==> src/rtl/axis_adder_fifo.sv <==
// Two-operand stream adder: joins two valid/ready operand streams, buffers the
// WIDTH+1-bit sums in a DEPTH-entry FIFO and presents them on a valid/ready output.
module axis_adder_fifo #(
    parameter int unsigned WIDTH  = 4,
    parameter int unsigned DEPTH  = 4,
    parameter bit          SIGNED = 1'b0
) (
    input  logic                             clk,
    input  logic                             reset,
    input  logic                             data1_valid_i,
    output logic                             data1_ready_o,
    input  logic [WIDTH-1:0]                 data1_i,
    input  logic                             data2_valid_i,
    output logic                             data2_ready_o,
    input  logic [WIDTH-1:0]                 data2_i,
    output logic                             data_valid_o,
    input  logic                             data_ready_i,
    output logic [WIDTH:0]                   data_o,
    output logic [$clog2(DEPTH+1)-1:0]       count_o
);

    localparam int unsigned SUM_W = WIDTH + 1;
    localparam int unsigned PTR_W = $clog2(DEPTH);
    localparam int unsigned CNT_W = $clog2(DEPTH + 1);

    logic [SUM_W-1:0] mem [DEPTH];
    logic [PTR_W-1:0] wr_ptr;
    logic [PTR_W-1:0] rd_ptr;
    logic [PTR_W-1:0] rd_next;
    logic [CNT_W-1:0] count_next;
    logic [SUM_W-1:0] op1_ext;
    logic [SUM_W-1:0] op2_ext;
    logic [SUM_W-1:0] sum;
    logic             full;
    logic             push;
    logic             pop;
    logic             head_is_new;

    // Operand join: each side is ready only when the other side has data to pair with.
    assign full          = (count_o == CNT_W'(DEPTH));
    assign data1_ready_o = data2_valid_i & ~full & ~reset;
    assign data2_ready_o = data1_valid_i & ~full & ~reset;
    assign push          = data1_valid_i & data2_valid_i & ~full & ~reset;
    assign data_valid_o  = (count_o != '0);
    assign pop           = data_valid_o & data_ready_i;

    assign op1_ext = {SIGNED & data1_i[WIDTH-1], data1_i};
    assign op2_ext = {SIGNED & data2_i[WIDTH-1], data2_i};
    assign sum     = op1_ext + op2_ext;

    // The pushed sum becomes the head when nothing older remains after this edge.
    assign head_is_new = push & ((count_o == '0) | ((count_o == CNT_W'(1)) & pop));

    always_comb begin
        count_next = count_o;
        rd_next    = rd_ptr;
        if (pop) begin
            rd_next = rd_ptr + PTR_W'(1);
        end
        case ({push, pop})
            2'b10:   count_next = count_o + CNT_W'(1);
            2'b01:   count_next = count_o - CNT_W'(1);
            default: count_next = count_o;
        endcase
    end

    // Storage array, no reset needed: entries are only read after being written.
    always_ff @(posedge clk) begin
        if (push) begin
            mem[wr_ptr] <= sum;
        end
    end

    always_ff @(posedge clk) begin
        if (reset) begin
            wr_ptr  <= '0;
            rd_ptr  <= '0;
            count_o <= '0;
            data_o  <= '0;
        end else begin
            if (push) begin
                wr_ptr <= wr_ptr + PTR_W'(1);
            end
            rd_ptr  <= rd_next;
            count_o <= count_next;
            // Registered head: holds its last value while the buffer is empty.
            if (count_next != '0) begin
                data_o <= head_is_new ? sum : mem[rd_next];
            end
        end
    end

endmodule

==> config.mk <==
export PLATFORM = ihp-sg13g2
export DESIGN_NAME = axis_adder_fifo
export DESIGN_NICKNAME = d
export VERILOG_FILES = /design/src/rtl/axis_adder_fifo.sv
export SDC_FILE = /design/constraint.sdc
export NUM_CORES = 1
export LEC_CHECK = 0
export ABC_AREA = 1
export BUFFER_PORTS_ARGS = -buffer_cell sg13g2_buf_2
export CAP_MARGIN = 0
export CORE_MARGIN = 25
export CORE_UTILIZATION = 55
export CTS_CLUSTER_SIZE = 7
export DETAILED_ROUTE_END_ITERATION = 8
export PLACE_DENSITY = 0.79
export RECOVER_POWER = 100
export SYNTH_ARGS = -nofsm -noshare
export SYNTH_HDL_FRONTEND = slang
export SYNTH_SLANG_ARGS = --single-unit
==> constraint.sdc <==
create_clock -name clk -period 1.6 [get_ports clk]
set_input_delay 0.16 -clock clk [delete_from_list [all_inputs] [get_ports clk]]
set_output_delay 0.16 -clock clk [all_outputs]
set_load 0.05 [all_outputs]
==> results of run 1 <==
[worst max-delay path: cells and delay by family (launching register included)]
family | cells | cell delay (ns)
AND/OR/NAND/NOR | 10 | 0.83
flip-flops | 1 | 0.23
buffers and inverters | 2 | 0.26
[synth_stat cells, types with 2 or more instances]
master | n | share of area
a21oi_1 | 6 | 0.017
nor2_1 | 24 | 0.053
nand3_1 | 39 | 0.11
mux2_1 | 16 | 0.088
nor2_2 | 6 | 0.020
buf_1 | 3 | 0.0066
nand2b_1 | 2 | 0.0055
xor2_1 | 5 | 0.022
nand2_1 | 49 | 0.11
dfrbpq_1 | 32 | 0.48
nor3_1 | 5 | 0.014
nand2_2 | 5 | 0.017
inv_2 | 2 | 0.0044
inv_1 | 16 | 0.026
[worst max path at each step]
stage	depth (start not counted)	slack [ns]	start	endpoint
after floorplan	9	0.17	count_o[1]$_SDFF_PP0_	data_o[0]$_SDFFE_PP0P_
after global placement	11	0.24	count_o[1]$_SDFF_PP0_	data_o[4]$_SDFFE_PP0P_
after detailed placement	11	0.19	count_o[1]$_SDFF_PP0_	data_o[1]$_SDFFE_PP0P_
after CTS	11	0.17	count_o[1]$_SDFF_PP0_	data_o[2]$_SDFFE_PP0P_
after global routing	11	0.02	count_o[1]$_SDFF_PP0_	data_o[1]$_SDFFE_PP0P_
final	12	0.16	count_o[1]$_SDFF_PP0_	data_o[2]$_SDFFE_PP0P_
[cell type report]
cell class / instances / area, µm²
fillers: 323 / 1950
multi-input cells: 165 / 1570
flip-flops and latches: 32 / 1570
repair buffers: 31 / 254
tie cells: 32 / 232
clock buffers: 9 / 131
inverters: 18 / 102
[power by group through the flow]
stage / sequential (W) / clock (W) / combinational (W)
finish: 0.00129 / 0.000385 / 0.000460
global route: 0.00130 / 0.000428 / 0.000510
CTS: 0.00130 / 0.000394 / 0.000475
detailed placement: 0.00131 / 0 / 0.000473
global placement: 0.00130 / 0 / 0.000462
floorplan: 0.00136 / 0 / 0.000285
[registers in the layout (all words and copies together), names as in the netlist]
signal	cells
wr_ptr	2
rd_ptr	2
data_o	5
mem	20
count_o	3
[metal layers]
metal,wire [µm],track usage
Metal2,3160,0.133
Metal3,2550,0.0845
Metal4,159,0
Metal5,0,0
[cell usage in the layout, fill, tap and decap left out]
cell type / count
a21oi_1: 6
tiehi: 32
or2_1: 1
xnor2_1: 1
nand2_2: 4
xor2_1: 5
nor2b_2: 2
and2_2: 1
mux2_1: 16
nor2_1: 24
inv_2: 2
dfrbpq_1: 32
o21ai_1: 1
nand3_1: 39
nand4_1: 1
buf_1: 18
nand2_1: 50
inv_1: 16
nand2b_1: 2
nor3_1: 6
buf_4: 10
buf_2: 12
nor2_2: 6
[kinds of logic after synthesis]
family	synth area share
simple gates	0.344
flops	0.475
buf+inv	0.0446
mux	0.0880
compound gates	0.0193
xor+xnor	0.0264
other cells	0.00220
[metrics by stage]
step / hold WS, ns / utilization / setup slack (ns) / power [W]
after global routing: 0.117 / 0.664 / 0.0166 / 0.00224
after floorplan: 0.281 / - / 0.166 / 0.00165
final: 0.127 / 0.664 / 0.157 / 0.00214
after global placement: 0.299 / 0.643 / 0.235 / 0.00177
after detailed placement: 0.302 / 0.643 / 0.186 / 0.00178
after CTS: 0.120 / 0.666 / 0.166 / 0.00216
[repair_timing]
action	CTS	global route
setup buffers	0	2
endpoints found under the setup margin	0	1
resized for setup	0	0
==> impl_results.md, run 1 <==
* Synthesis Warnings at 1
* Period utilization at 0.902
* Static leakage at 133 nW
* Placed cells at 276
* I/O Buffers at 23
* Critical R2R Capture: data_o[2]$_SDFFE_PP0P_
* Row cnt at 20
* Max-fanout violation count at 0
* Total routed wirelength at 5860 µm
* Data required, critical path at 1.70 ns
* Diodes inserted at 0
* # DRC at 0
* Power Density at 555 mW/mm²
* Clock Skews at 0.00617 ns
* R2R Setup Slk at 0.16 ns
* Number of global-route vias before repair at 1585
* Final setup violation count at 0
* Hold Crit Depth at 2
* Slew at the pin with the worst max-slew slack at 0.271 ns
* Hold buffer count at cts at 0
* Worst-path fanout max at 7
* Largest net degree at the start of global routing at 9
* Hold crit path type: input pin to register
* Setup Crit Path Kind: register to register
* Vias at 1558
* Final min period at 1.44 ns
* Routability cong. at 0.498
* Root Driver: buf_4
* Starting DRC count in detailed routing at 80
* Worst setup SP type: register
* Dpl hpwl at 4750 µm
* RSZ-0062 raised after global routing: no
* Overall routing resource usage at 0.0530
* DP Area at 0.00373 mm²
* Synth Register Bits at 32
* GRT Residual Overflow at 0
* H-tree depth at 3
* Worst R2R Start: count_o[1]$_SDFF_PP0_
* Fmax at 693 MHz
* Worst Min Path Start: reset
* Avg Inst Size Synth at 15.0 µm²
* Worst Path Arrival at 1.54 ns
* Mapped Area at 0.00330 mm²
* Vias per std cell at 5.43
* ANT nets after route at 0
* Switching share of power at 0.245
* Outcome: finished, final reports clean
* Critical path's most frequent cell: nand2_1
* Final Hold Vio Count at 0
* Initial Util at 0.568
* Cell internal pwr at 0.00161 W
* Sequential fraction of the synthesis area at 0.475
* I/O pins at 24
* Psw at 0.000525 W
* CTS tree: built
* Seq pwr share at 0.605
* Max VDD drop at 3320 µV
* 1st-pass router iterations at 4
* Register-to-Register Path Depth at 12
* Comb power frac at 0.215
* Clock power share at 0.180
* Share of layout cells above drive strength 1 at 0.129
* Final Non-Filler Cells at 287
* Worst-path clk slew at 0.04 ns
* Die Height at 127 µm
* Well Taps at 0
* Final #Nets at 302
* Worst Hold End: count_o[0]$_SDFF_PP0_
* Worst skew pair latency at 0.21 ns
* Total CTS buffers at 9
* Synth-to-Final Area Change at 16.9%
* Setup_tns at 0 ns
* CP cell instances: nor2_2 > nand2_1 > nand3_1 > buf_4 > nand2_1 > buf_1 > nand2_1 > nand3_1 > nand3_1 > nand2_1 > nor2_1 > nor2_1
* Netlist cell types at 24
* Design area at 0.00386 mm²
* Worst slew margin at 0.892
* Worst path slowest cell: dfrbpq_1
* Wire length per cell at 20.4 µm
* Core ar. at 0.00581 mm²
* First-pass GRT wire length at 9450 µm
* CP Capture Type: register
* Max-cap violations at 0
* Antenna violations before repair at 0
* DIE AREA at 0.0162 mm²
* Clock Tree Buf Depth at 2
* Die width at 127 µm
* Final max-slew violation count at 0
* Synth Instances at 220
* Crit path largest cell delay at 0.23 ns
* Top FF cell, synth: dfrbpq_1
* CTS sink cnt at 32
(Power assumes the default switching activity.)
==> run 2, diff against run 1 <==
==> constraint.sdc (replaced) <==
create_clock -name clk -period 1.6 [get_ports clk]
set_input_delay 0.24 -clock clk [delete_from_list [all_inputs] [get_ports clk]]
set_output_delay 0.24 -clock clk [all_outputs]
set_load 0.05 [all_outputs]
==> run 2 against run 1 <==
Cell area increased by 0.19%. First-iteration DRC count decreased by 11%. Sequential cell count unchanged. Clock power about the same. Combinational power increased by 2%. Die area unchanged. Hold slack improved by 0.14 ns. Sequential share of layout area decreased by 0.076 points. Global-route usage about the same. Sequential power about the same. Critical path depth unchanged. Critical endpoint is now data_o[3]$_SDFFE_PP0P_.
==> impl_results.md, run 2 (synthesis gave the netlist of run 1 again) <==
* Commonest non-fill, non-tap cell in the layout: nand2_1
* Clock Skews at 0.00575 ns (-0.000419 ns)
* Die width at 127 µm (unchanged)
* # DRC at 0 (unchanged)
* Die Height at 127 µm (unchanged)
* DIE AREA at 0.0162 mm² (unchanged)
* Well Taps at 0 (unchanged)
* Core ar. at 0.00581 mm² (unchanged)
* Clock Tree Buf Depth at 2 (unchanged)
* CTS sink cnt at 32 (unchanged)
* Starting DRC count in detailed routing at 71 (-11%)
* CTS tree: built
* Worst skew pair latency at 0.22 ns (about the same)
* H-tree depth at 3 (unchanged)
* Outcome: finished, final reports clean
* Place WS at 0.248 ns (+0.0618 ns)
* GRT Residual Overflow at 0 (unchanged)
* Overall routing resource usage at 0.0528 (-0.000190)
* Fillers at 293 (-9.3%)
* Setup_tns at 0 ns (unchanged)
* Wire length per cell at 19.3 µm (-5.3%)
* Final setup margin at 0.203 ns (+0.0460 ns)
* Worst-path fanout max at 7 (unchanged)
* Number of setup buffers added after CTS at 0 (unchanged)
* Routability cong. at 0.497 (-0.14%)
* Worst setup SP type: register
* Vias at 1524 (-2.2%)
* CP cell instances: inv_1 > nand2_2 > nand2_2 > nand2b_1 > nand2_1 > buf_2 > nand2_1 > nand3_1 > nand3_1 > nand2_1 > nor2_1 > nor2_1
* Total routed wirelength at 5590 µm (-4.6%)
* Final setup violation count at 0 (unchanged)
* Share of layout cells above drive strength 1 at 0.125 (-0.00435)
* Fin util at 0.665 (+0.00125)
* Largest Register: mem
* Final min period at 1.40 ns (-0.0460 ns)
* Largest regs: mem x20, data_o x5, count_o x3
* I/O Buffers at 23 (unchanged)
* Area of the multi-input gates at 0.00157 mm² (-0.12%)
* CP Capture Type: register
* Worst path slowest cell: dfrbpq_1
* Final #Nets at 304 (+0.66%)
* Largest register FFs at 20 (unchanged)
* Data required, critical path at 1.70 ns (about the same)
* Reg area at 0.00157 mm² (unchanged)
* Worst Min Path Start: reset
* Dpl hpwl at 4400 µm (-7.3%)
* Worst R2R Start: count_o[2]$_SDFF_PP0_
* Row cnt at 20 (unchanged)
* Period utilization at 0.873 (-0.0287)
* Worst Path Arrival at 1.50 ns (-0.04 ns)
* Cts repair resizes at 0 (unchanged)
* Synth-to-Final Area Change at 17.1%
* Max-cap violations at 0 (unchanged)
* Slew at the pin with the worst max-slew slack at 0.246 ns (-0.0247 ns)
* Final Non-Filler Cells at 289 (+0.70%)
* Final Hold Vio Count at 0 (unchanged)
* Final max-slew violation count at 0 (unchanged)
* Largest net degree at the start of global routing at 9 (unchanged)
* ANT nets after route at 0 (unchanged)
* Critical path's most frequent cell: nand2_1
* Most frequent cells in the layout: nand2_1 (50), nand3_1 (39), dfrbpq_1 (32), tiehi (32), nor2_1 (24)
* Vias per std cell at 5.27 (-2.9%)
* Number of global-route vias before repair at 1582 (-0.19%)
* Static leakage at 140 nW (+5.1%)
* RSZ-0062 raised after global routing: no
* Crit path largest cell delay at 0.23 ns (about the same)
* 1st-pass router iterations at 4 (unchanged)
* Total CTS buffers at 9 (unchanged)
* I/O pins at 24 (unchanged)
* Diodes inserted at 0 (unchanged)
* Antenna violations before repair at 0 (unchanged)
* First-pass GRT wire length at 9360 µm (-0.98%)
* Power Density at 553 mW/mm² (-0.28%)
* Max-fanout violation count at 0 (unchanged)
* Placed cells at 280 (+1.4%)
* Setup Crit Path Kind: register to register
* Fmax at 716 MHz (+3.3%)
* Hold buffer count at cts at 0 (unchanged)
* Root Driver: buf_4
* Crit path from: count_o[2]$_SDFF_PP0_
* Worst slew margin at 0.902 (+0.00987)
* Max VDD drop at 4240 µV (+28%)
* Hold crit path type: input pin to register
* Initial Util at 0.568 (unchanged)
* Worst-path clk slew at 0.04 ns (about the same)
run 2: cell count changes in the layout (fill, tap and decap cells not counted):
cell	change
buf_1	+2
buf_2	+1
and2_2	-1
buf_4	-1
and2_1	+1
run 2: critical path: cells and delay by family (launching register included):
| kind | cells | cell delay (ns) |
|---|---|---|
| AND/OR/NAND/NOR | 10 | 0.81 |
| buffers and inverters | 2 | 0.25 |
| flip-flops | 1 | 0.23 |
run 2: cell type report:
class	count	share of cell area
clock buffers	9	0.0338
multi-input cells	165	0.406
tie cells	32	0.0601
inverters	18	0.0263
repair buffers	33	0.0681
flip-flops and latches	32	0.406
run 2: final timing paths:
check / to / slack (ns) / cells after the start
hold / removal: data_o[0]$_SDFFE_PP0P_ / 0.26 / 4
setup reg to reg: data_o[3]$_SDFFE_PP0P_ / 0.20 / 12
setup / recovery: data_o[3]$_SDFFE_PP0P_ / 0.20 / 12
hold reg to reg: mem[0][3]$_DFFE_PP_ / 0.30 / 2
run 2: power by group:
group / internal [W] / switching [W]
clock network: 0.000205 / 0.000177
registers: 0.00125 / 0.0000385
logic: 0.000163 / 0.000305
run 2: stage by stage:
| step | hold WS, ns | area, µm² | power (W) |
|---|---|---|---|
| 2_1_floorplan | 0.281 | 3530 | 0.00165 |
| 3_3_place_gp | 0.292 | 3760 | 0.00178 |
| 3_5_place_dp | 0.297 | 3760 | 0.00178 |
| 4_1_cts | 0.249 | 3900 | 0.00217 |
| 5_1_grt | 0.253 | 3860 | 0.00225 |
| 6_report | 0.263 | 3860 | 0.00214 |
run 2: layer usage:
metal / GRT usage / wire length (µm)
Metal2: 0.134 / 2870
Metal3: 0.0829 / 2540
Metal4: 0 / 180
Metal5: 0 / 0
==> run 3, diff against run 2 <==
Settings changed: BUFFER_PORTS_ARGS -buffer_cell sg13g2_buf_2 to -buffer_cell sg13g2_buf_4.
==> run 3 against run 2 <==
Highest routed layer unchanged. Clock-buffer cell count stayed put. Wire length is 2.0% higher. Cell area up 1.7%.
==> impl_results.md, run 3 (synthesis gave the netlist of run 1 again) <==
* Crit path from: count_o[1]$_SDFF_PP0_
* Clock Tree Buf Depth at 2 (unchanged)
* Worst skew pair latency at 0.22 ns (about the same)
* Starting DRC count in detailed routing at 75 (+5.6%)
* Hold crit path type: input pin to register
* ANT nets after route at 0 (unchanged)
* Dpl hpwl at 4600 µm (+4.6%)
* Worst-path fanout max at 7 (unchanged)
* Synth-to-Final Area Change at 19.1%
* Vias at 1557 (+2.2%)
* Power Density at 545 mW/mm² (-1.4%)
* Final max-slew violation count at 0 (unchanged)
* CTS tree: built
* Period utilization at 0.878 (+0.00478)
* Final min period at 1.40 ns (+0.00765 ns)
* Vias per std cell at 5.41 (+2.5%)
* Share of layout cells above drive strength 1 at 0.128 (+0.00390)
* Root Driver: buf_4
* Overall routing resource usage at 0.0525 (-0.000380)
* Clock Skews at 0.00451 ns (-0.00124 ns)
* Die width at 127 µm (unchanged)
* Worst setup SP type: register
* Routability cong. at 0.505 (+1.5%)
* Critical path's most frequent cell: nor2_1
* Place WS at 0.190 ns (-0.0582 ns)
* Final #Nets at 303 (-0.33%)
* Worst path slowest cell: dfrbpq_1
* Well Taps at 0 (unchanged)
* Static leakage at 134 nW (-4.3%)
* CTS sink cnt at 32 (unchanged)
* GRT Residual Overflow at 0 (unchanged)
* H-tree depth at 3 (unchanged)
* Outcome: finished, final reports clean
* Largest register FFs at 20 (unchanged)
* RSZ-0062 raised after global routing: no
* DR WL Metal3 at 2580 µm (+1.7%)
* Diodes inserted at 0 (unchanged)
* Largest regs: mem x20, data_o x5, count_o x3
* Slew at the pin with the worst max-slew slack at 0.244 ns (-0.00287 ns)
* CP cell instances: nor2_2 > nand2_1 > nand2_2 > inv_1 > nor2_1 > nand3_1 > nand2_1 > nand2_2 > and2_2 > nor2_1 > nor2_1
* Total routed wirelength at 5700 µm (+2.0%)
* Core ar. at 0.00581 mm² (unchanged)
* Max-fanout violation count at 0 (unchanged)
* Number of global-route vias before repair at 1537 (-2.8%)
* # DRC at 0 (unchanged)
* Total CTS buffers at 9 (unchanged)
* Register-to-Register Path Depth at 11 (-1)
* Worst R2R Start: count_o[1]$_SDFF_PP0_
* Row cnt at 20 (unchanged)
* Worst Setup EP: data_o[1]$_SDFFE_PP0P_
* Crit path largest cell delay at 0.23 ns (about the same)
* Final setup margin at 0.195 ns (-0.00765 ns)
* Cts repair resizes at 0 (unchanged)
* Worst-path clk slew at 0.04 ns (about the same)
* Critical R2R Capture: data_o[1]$_SDFFE_PP0P_
* CP Capture Type: register
* Largest net degree at the start of global routing at 9 (unchanged)
* Fin util at 0.677 (+0.0112)
* DIE AREA at 0.0162 mm² (unchanged)
* Metal2 WL at 2930 µm (+2.1%)
* Commonest non-fill, non-tap cell in the layout: nand2_1
* Data required, critical path at 1.70 ns (about the same)
* Largest Register: mem
* WL Metal4 at 191 µm (+6.1%)
* Die Height at 127 µm (unchanged)
* Antenna violations before repair at 0 (unchanged)
* Hold buffer count at cts at 0 (unchanged)
* Final Hold Vio Count at 0 (unchanged)
* Setup_tns at 0 ns (unchanged)
* Final setup violation count at 0 (unchanged)
* I/O pins at 24 (unchanged)
* Max-cap violations at 0 (unchanged)
* Max VDD drop at 3830 µV (-9.6%)
* Fmax at 712 MHz (-0.54%)
* Number of setup buffers added after CTS at 0 (unchanged)
* I/O Buffers at 23 (unchanged)
* 1st-pass router iterations at 4 (unchanged)
* Most frequent cells in the layout: nand2_1 (50), nand3_1 (39), dfrbpq_1 (32), tiehi (32), nor2_1 (24)
* Setup Crit Path Kind: register to register
* First-pass GRT wire length at 9350 µm (about the same)
* Worst Path Arrival at 1.51 ns (about the same)
* R2R Setup Slk at 0.20 ns (about the same)
* Initial Util at 0.568 (unchanged)
* Wire length per cell at 19.8 µm (+2.4%)
* Worst slew margin at 0.903 (+0.00114)
run 3: cell types whose count changed in the layout (fill, tap and decap cells not counted), sizes merged:
cell,change
buf,-1
run 3: how the worst min path moves through the flow:
stage / to / cells after the start / slack [ns] / from
after CTS: count_o[0]$_SDFF_PP0_ / 2 / 0.17 / reset
after detailed placement: mem[0][3]$_DFFE_PP_ / 2 / 0.30 / mem[0][3]$_DFFE_PP_
after global routing: count_o[1]$_SDFF_PP0_ / 2 / 0.16 / reset
final: count_o[0]$_SDFF_PP0_ / 2 / 0.18 / reset
after floorplan: mem[1][3]$_DFFE_PP_ / 2 / 0.28 / mem[1][3]$_DFFE_PP_
after global placement: mem[1][3]$_DFFE_PP_ / 2 / 0.29 / mem[1][3]$_DFFE_PP_
run 3: metal layers:
| metal | vias up | share of wire | track usage |
|---|---|---|---|
| Metal1 | 847 | - | - |
| Metal3 | 31 | 0.45 | 0.0825 |
| Metal4 | 0 | 0.033 | 0 |
| Metal2 | 679 | 0.51 | 0.133 |
| Metal5 | - | 0 | 0 |
run 3: layout make-up:
| cell class | instances | area, µm² |
|---|---|---|
| Tie cell | 32 | 232 |
| Sequential cell | 32 | 1570 |
| Timing Repair Buffer | 32 | 327 |
| Fill cell | 309 | 1880 |
| Clock buffer | 9 | 131 |
| Inverter | 18 | 102 |
| Multi-Input combinational cell | 165 | 1570 |
run 3: power breakdown:
| group | internal [W] | switching, W | total, W |
|---|---|---|---|
| combinational | 0.000173 | 0.000302 | 0.000475 |
| clock | 0.000205 | 0.000173 | 0.000378 |
| sequential | 0.00125 | 0.0000427 | 0.00129 |
run 3: worst max-delay path, delay by kind of cell (launching register included):
kind	cells	cell delay [ns]
buf+inv	1	0.09
flops	1	0.23
simple gates	10	0.97
run 3: per-stage QoR:
stage	std cells	hold WS [ns]	total power [W]	cell area [µm²]
5_1_grt	288	0.164	0.00225	3930
3_5_place_dp	279	0.297	0.00181	3880
2_1_floorplan	251	0.281	0.00165	3530
3_3_place_gp	279	0.294	0.00181	3880
4_1_cts	288	0.172	0.00219	4010
6_report	288	0.176	0.00214	3930
